**src/rtl/data_mem_io.sv**
```systemverilog
// Data-side memory for the single-cycle CPU: word RAM plus an MMIO page holding
// an LED register, a free-running timer with compare flag, and an 8N1 UART transmitter.
module data_mem_io #(
    parameter int unsigned DEPTH        = 64,
    parameter int unsigned CLKS_PER_BIT = 868,
    parameter logic [31:0] MMIO_BASE    = 32'hFFFF_0000
) (
    input  logic        clk,
    input  logic        reset,
    input  logic        MemWrite,
    input  logic [31:0] Addr,
    input  logic [31:0] WriteData,
    output logic [31:0] ReadData,
    output logic [7:0]  LED,
    output logic        irq,
    output logic        uart_tx
);
    localparam int unsigned AW        = $clog2(DEPTH);
    localparam int unsigned BW        = $clog2(CLKS_PER_BIT);
    localparam logic [31:0] RAM_BYTES = 32'(DEPTH * 4);
    localparam logic [BW-1:0] BAUD_LAST = BW'(CLKS_PER_BIT - 1);

    // Word offsets inside the MMIO page (Addr[7:2])
    localparam logic [5:0] OFF_LED    = 6'h00;
    localparam logic [5:0] OFF_TCOUNT = 6'h01;
    localparam logic [5:0] OFF_TCMP   = 6'h02;
    localparam logic [5:0] OFF_STATUS = 6'h03;
    localparam logic [5:0] OFF_UARTTX = 6'h04;

    typedef enum logic [1:0] {IDLE, START, DATA, STOP} uart_state_t;

    logic          ram_hit;
    logic          mmio_hit;
    logic [AW-1:0] ram_idx;
    logic [5:0]    mmio_off;
    logic          wr_led;
    logic          wr_tcount;
    logic          wr_tcmp;
    logic          wr_status;
    logic          wr_uart;

    logic [31:0]   mem [DEPTH];
    logic [31:0]   tcount;
    logic [31:0]   tcmp;
    logic          match_flag;

    uart_state_t   state;
    logic [BW-1:0] baud;
    logic [2:0]    bit_idx;
    logic [7:0]    tx_byte;
    logic          uart_busy;
    logic          uart_accept;

    // Address decode; byte offset bits are ignored everywhere
    assign ram_hit   = Addr < RAM_BYTES;
    assign mmio_hit  = Addr[31:8] == MMIO_BASE[31:8];
    assign ram_idx   = Addr[AW+1:2];
    assign mmio_off  = Addr[7:2];

    assign wr_led    = MemWrite && mmio_hit && (mmio_off == OFF_LED);
    assign wr_tcount = MemWrite && mmio_hit && (mmio_off == OFF_TCOUNT);
    assign wr_tcmp   = MemWrite && mmio_hit && (mmio_off == OFF_TCMP);
    assign wr_status = MemWrite && mmio_hit && (mmio_off == OFF_STATUS);
    assign wr_uart   = MemWrite && mmio_hit && (mmio_off == OFF_UARTTX);

    // Data RAM: contents survive reset
    always_ff @(posedge clk) begin
        if (MemWrite && ram_hit) begin
            mem[ram_idx] <= WriteData;
        end
    end

    always_ff @(posedge clk or posedge reset) begin
        if (reset) begin
            LED <= '0;
        end else if (wr_led) begin
            LED <= WriteData[7:0];
        end
    end

    // Timer: a load beats the increment, and a new match beats a W1C clear
    always_ff @(posedge clk or posedge reset) begin
        if (reset) begin
            tcount     <= '0;
            tcmp       <= '1;
            match_flag <= 1'b0;
        end else begin
            tcount <= wr_tcount ? WriteData : tcount + 32'd1;
            if (wr_tcmp) begin
                tcmp <= WriteData;
            end
            if (tcount == tcmp) begin
                match_flag <= 1'b1;
            end else if (wr_status && WriteData[0]) begin
                match_flag <= 1'b0;
            end
        end
    end

    assign irq         = match_flag;
    assign uart_busy   = state != IDLE;
    assign uart_accept = wr_uart && !uart_busy;

    // UART transmitter; the line level is registered alongside the state
    always_ff @(posedge clk or posedge reset) begin
        if (reset) begin
            state   <= IDLE;
            baud    <= '0;
            bit_idx <= '0;
            tx_byte <= '0;
            uart_tx <= 1'b1;
        end else begin
            case (state)
                IDLE: begin
                    if (uart_accept) begin
                        state   <= START;
                        tx_byte <= WriteData[7:0];
                        baud    <= '0;
                        uart_tx <= 1'b0;
                    end
                end
                START: begin
                    if (baud == BAUD_LAST) begin
                        state   <= DATA;
                        baud    <= '0;
                        bit_idx <= '0;
                        uart_tx <= tx_byte[0];
                    end else begin
                        baud <= baud + BW'(1);
                    end
                end
                DATA: begin
                    if (baud == BAUD_LAST) begin
                        baud <= '0;
                        if (bit_idx == 3'd7) begin
                            state   <= STOP;
                            uart_tx <= 1'b1;
                        end else begin
                            bit_idx <= bit_idx + 3'd1;
                            uart_tx <= tx_byte[bit_idx + 3'd1];
                        end
                    end else begin
                        baud <= baud + BW'(1);
                    end
                end
                STOP: begin
                    if (baud == BAUD_LAST) begin
                        state <= IDLE;
                        baud  <= '0;
                    end else begin
                        baud <= baud + BW'(1);
                    end
                end
                default: begin
                    state   <= IDLE;
                    uart_tx <= 1'b1;
                end
            endcase
        end
    end

    // Combinational load path so loads complete in the same cycle
    always_comb begin
        ReadData = '0;
        if (ram_hit) begin
            ReadData = mem[ram_idx];
        end else if (mmio_hit) begin
            case (mmio_off)
                OFF_LED:    ReadData = {24'd0, LED};
                OFF_TCOUNT: ReadData = tcount;
                OFF_TCMP:   ReadData = tcmp;
                OFF_STATUS: ReadData = {30'd0, uart_busy, match_flag};
                OFF_UARTTX: ReadData = {24'd0, tx_byte};
                default:    ReadData = '0;
            endcase
        end
    end

endmodule

```
**config.mk**
```make
export PLATFORM = ihp-sg13g2
export DESIGN_NAME = data_mem_io
export DESIGN_NICKNAME = d
export VERILOG_FILES = /design/src/rtl/data_mem_io.sv
export SDC_FILE = /design/constraint.sdc
export NUM_CORES = 2
export LEC_CHECK = 0
export BUFFER_PORTS_ARGS = -buffer_cell sg13g2_buf_2
export CORE_ASPECT_RATIO = 1.4
export CORE_MARGIN = 30
export CORE_UTILIZATION = 40
export DETAILED_ROUTE_END_ITERATION = 10
export SLEW_MARGIN = 20
export SYNTH_ARGS = -nofsm -noshare
export SYNTH_HDL_FRONTEND = slang
export SYNTH_SLANG_ARGS = --single-unit
```
**constraint.sdc**
```tcl
create_clock -name clk -period 5.75 [get_ports clk]
set_input_delay 0.575 -clock clk [delete_from_list [all_inputs] [get_ports clk]]
set_output_delay 0.575 -clock clk [all_outputs]
set_load 0.02 [all_outputs]
```
# == Word level (Yosys, flattened, before mapping) ==
# Memory sizes are Yosys's and may differ from the RTL's.
# Index checks and enable logic that the tools add are counted.
# op_classes
add_sub_neg,3
n_reduce_logical,21
n_shift,0
eq_ne,17
mux,28
multipliers,0
bitwise,0
order_cmp,2
n_div,0
# op_table
cell,n
32-bit case mux with 5 select lines,1
32-bit 2-to-1 mux,3
"32-bit by 1-bit adder with 32-bit output, second input constant",1
32-bit == test,1
"32-bit by 9-bit less-than comparator with 1-bit output, second input constant",1
"24-bit == test, second input constant",1
10-bit 2-to-1 mux,2
10-bit case mux with 2 select lines,1
"6-bit by 2-bit == test with 1-bit output, second input constant",2
"2-bit != test, second input constant",6
"10-bit by 1-bit adder with 10-bit output, second input constant",1
"10-bit == test, second input constant",1
2-bit 2-to-1 mux,5
1-bit logical AND,9
1-bit 2-to-1 mux,9
3-bit 2-to-1 mux,3
2-bit case mux with 4 select lines,1
4-bit AND reduction,2
"6-bit by 1-bit == test with 1-bit output, second input constant",1
"6-bit by 3-bit == test with 1-bit output, second input constant",1
6-bit logical NOT,1
3-bit case mux with 2 select lines,1
2-bit nonzero test,3
5-bit AND reduction,1
12 further kinds,13
# totals
register_bits,97
mem_bits_rw,2048
out_inout_bits,42
rom_bits,0
inputBits,67
latchBits,0
mem_count,1
# mem_list
memory,words,width,rd,rd_ports_with_merged_regs,wr,line_no,source
mem,64,32,1,0,1,42,logic [31:0] mem [DEPTH];

# == Depth between registers and ports, before layout ==
# depth
word_depth,6
depth_mapped,12
mapped_depth_nobuf,7

# == Worst setup path before layout ==
# OpenSTA, ideal clock, no wires.
# synth_path
kind,in2out
startpoint,input Addr[2]
endpoint,output ReadData[2]
cell_stages,9
arrival_ns,1.865
required_time_ns,5.175
n_path_buf,5
slack_ns,3.310
cell_sequence,buf_2 -> buf_8 -> buf_8 -> buf_4 -> buf_4 -> mux4_1 -> mux4_1 -> a22oi_1 -> nand3_1
# synth_between
elab_chain_len,4
# synth_rtl
element,line_no,source
start: declaration,11,"input logic [31:0] Addr,"
"parallel branches: the longest is 3 deep, another holds 32-bit by 9-bit less-than comparator with 1-bit output",-,
32-bit 2-to-1 mux (*),165,if (ram_hit) begin
end: declaration,13,"output logic [31:0] ReadData,"
# Mark *: on every way between the ends.

# == Worst setup path in the final report ==
# layout_path
startpoint,input Addr[29]
endpoint,output ReadData[16]
# layout_between
elab_chain_len,3
# layout_rtl
element,line_no
"parallel branches: the longest is 2 deep, another holds 32-bit by 9-bit less-than comparator with 1-bit output",-
32-bit 2-to-1 mux (*),165
# Marked as above.

==> results by group <==
Worst setup path
  • CP cell instances: buf_2 -> nor4_2 -> nand4_1 -> nor2_2 -> nand2_1 -> nor2_1 -> buf_1 -> buf_1 -> nand2_1 -> nand3_1 -> buf_2
  • Critical Path Slowest Stage Cell: nand4_1
  • Startpoint Class: input port
  • Worst R2R Start: tcount[0]$_DFF_PP0_
  • Critical path class: input port to output port
  • Crit-path max FO: 8
  • Worst endpoint required time: 5.18 ns
  • Arr. time, crit path: 3.80 ns
  • Reg2reg path depth: 8
  • Element type at the critical path end: output port
  • Max incr delay on CP: 0.58 ns
  • FF-to-FF setup slack: 3.81 ns
  • Crit Reg-Reg Endpoint: tcount[26]$_DFF_PP0_

STA
  • Final setup fails: 0
  • Max-fanout violation count: 1
  • Final Hold Fails: 0
  • Relative slew slack: 0.569
  • Highest Clock Rate: 0.228 GHz
  • Final hold slack: 0.305 ns
  • Final setup margin: 1.37 ns
  • Fin crit period: 4.38 ns
  • Clock skew: 0.0112 ns
  • Measured slew at the worst slew-check pin: 1.08 ns
  • Part of the cycle the worst path needs: 0.761
  • Setup TNS: 0 ns
  • Unrepaired setup endpoints after global routing: false
  • Pins Over Slew Limit: 0

Clocking
  • Post-CTS setup buffers: 0
  • # resized after CTS: 0
  • CTS tree: built
  • CTS Root Cell: buf_16
  • Max clock buf depth: 4
  • Clk sinks: 2145
  • CTS hold repair buffers: 0
  • Skew-Pair Late Insertion Delay: 0.44 ns
  • Total CTS buffers: 342
  • CTS clk-pin slew, worst paths: 0.03 ns
  • Max H-tree Level: 6

Min path
  • Hold_sp: tcmp[12]$_DFFE_PP1P_
  • Hold Path Class: flop to flop
  • Worst Hold Endpoint: tcmp[12]$_DFFE_PP1P_
  • Worst hold stages: 2

Cells and area
  • Share of layout cells above drive strength 1: 0.0679
  • Design Area, Final: 216000 um2
  • Area Growth Syn to Fin: 13.7%
  • Commonest non-fill, non-tap cell in the layout: mux2_1
  • Commonest non-fill, non-tap cells in the layout: mux2_1 (2158), dfrbpq_1 (2145), tiehi (2048)
  • NumNets Final: 9672
  • Filler Cell Count: 25800

Pwr
  • PwrDens: 167 nW/um2
  • Comb pwr share: 0.032
  • P_int: 30600 uW
  • Sw frac: 0.154
  • Switching Power: 5560 uW
  • Pleak: 17.5 uW
  • IR drop worst, VDD: 0.00261 V
  • Reg power frac: 0.558
  • Clk network pwr share: 0.410

Detailed routing
  • DRT Pass-1 Iters: 5
  • First DRT Iteration DRCs: 4295
  • Metal3 WL: 177 mm
  • Metal4 WL: 18.7 mm
  • DR WL/cell: 44.3 um
  • Vias per std cell: 6.54
  • Metal2 WL: 232 mm
  • Final WL: 428 mm
  • Total number of vias: 63100
  • Post-route ant nets: 0
  • Highest Signal Layer: Metal5
  • DRC viols: 0

Synthesis
  • Sequential share of the synthesized area: 0.553
  • Mapped Area: 190000 um2
  • Post-synth top area cell: dfrbpq_1
  • Seq cells post-synth: 2145
  • Post-synthesis instance total: 6957
  • Cell variety after synth: 41
  • Leading post-synthesis cells by cell area: dfrbpq_1 (55%), mux2_1 (21%), mux4_1 (9.7%)
  • Warnings from Yosys: 1
  • Mapped Avg Cell Area: 27.3 um2
  • Post-synth top area share: 0.553

Floorplanning
  • Core area: 473000 um2
  • Die Span Y: 876 um
  • Rows: 215
  • Die ar.: 563000 um2
  • Die Wd: 643 um
  • IO Count: 109
  • Initial Utilization: 0.402
  • TAP cells: 0

Status
  • Failing checks: fanout limit
  • Outcome: complete, but fails checks

Run
  • Max-cap violation count: 0

Placed design
  • # port buffers: 106
  • Post-DP HPWL: 325 mm
  • Place WS: 1.37 ns
  • Global placement routability congestion: 0.493
  • Area of placed instances: 198000 um2

Global route
  • Antenna violations before repair: 13
  • Largest net degree at the start of global routing: 9
  • GRT Overall Usage: 0.0948
  • First-pass GRT wire length: 600 mm
  • GRT Residual Overflow: 0
  • Vias in the first global route: 66300
[cells in the mapped netlist, drive strengths merged]
library cell and n:
a21o 4, a21oi 136, a221oi 18, a22oi 114
and2 53, and3 3, and4 8, buf 849
dfrbpq 2145, inv 16, mux2 2159, mux4 485
nand2 196, nand2b 85, nand3 73, nand4 26
nor2 188, nor2b 17, nor3 30, nor4 29
o21ai 240, or2 13, or3 1, or4 1
tiehi 1, xnor2 42, xor2 25
[worst max-delay path by stage]
stage	endpoint	slack (ns)	start	depth (start not counted)
2_1_floorplan	LED[0]$_DFFE_PP0P_	3.30	reset	1
3_5_place_dp	ReadData[13]	1.37	Addr[29]	11
6_report	ReadData[16]	1.37	Addr[29]	11
5_1_grt	ReadData[31]	1.22	Addr[2]	12
4_1_cts	ReadData[31]	1.37	Addr[2]	12
3_3_place_gp	ReadData[13]	1.35	Addr[28]	11
[routing by layer]
layer	track usage	vias up
Metal5	0.0000238	-
Metal4	0.00632	28
Metal3	0.141	1554
Metal2	0.242	30700
Metal1	-	30800
[logic make-up after synthesis]
family,after synthesis,share of synthesized area
AO/OA/AOI/OAI,512,0.0261
XOR/XNOR,67,0.00511
buffers and inverters,865,0.0799
flip-flops,2145,0.553
multiplexers,2644,0.303
other,1,0.0000382
AND/OR/NAND/NOR,723,0.0331
[through the flow]
| step | utilization | power, uW | cells |
|---|---|---|---|
| 4_1_cts | 0.457 | 36100 | 9656 |
| 2_1_floorplan | - | 21200 | 9004 |
| 3_5_place_dp | 0.419 | 21500 | 9261 |
| 5_1_grt | 0.457 | 36800 | 9656 |
| 3_3_place_gp | 0.419 | 21500 | 9261 |
| 6_report | 0.457 | 36200 | 9658 |
[power by group through the flow]
stage               clock network (uW)  logic [uW]  registers [uW]
finish                           14800        1170           20200
global placement                     0        1130           20400
floorplan                            0         836           20400
CTS                              14800        1140           20200
global route                     15300        1250           20200
detailed placement                   0        1140           20400
[state kept, by name (all words and copies together), names as in the netlist]
name and count:
mem 2048, tcmp 32, tcount 32, baud 10
LED 8, tx_byte 8, bit_idx 3, state 2
irq 1, uart_tx 1
[critical path, delay by kind of cell]
| kind | cells | cell delay (ns) |
|---|---|---|
| buffers and inverters | 4 | 0.92 |
| AND/OR/NAND/NOR | 7 | 2.29 |
[area by class of cell]
class | instances | area (um2) | share of cell area
flip-flops and latches | 2145 | 105000 | 0.486
multi-input cells | 3946 | 69900 | 0.323
clock buffers | 394 | 17900 | 0.0826
tie cells | 2048 | 14900 | 0.0687
repair buffers | 1106 | 8420 | 0.0389
inverters | 16 | 88.9 | 0.000411
diodes | 2 | 10.9 | 0.0000503
clock inverters | 1 | 5.44 | 0.0000252
No activity file was read; power rests on OpenSTA's default activity.
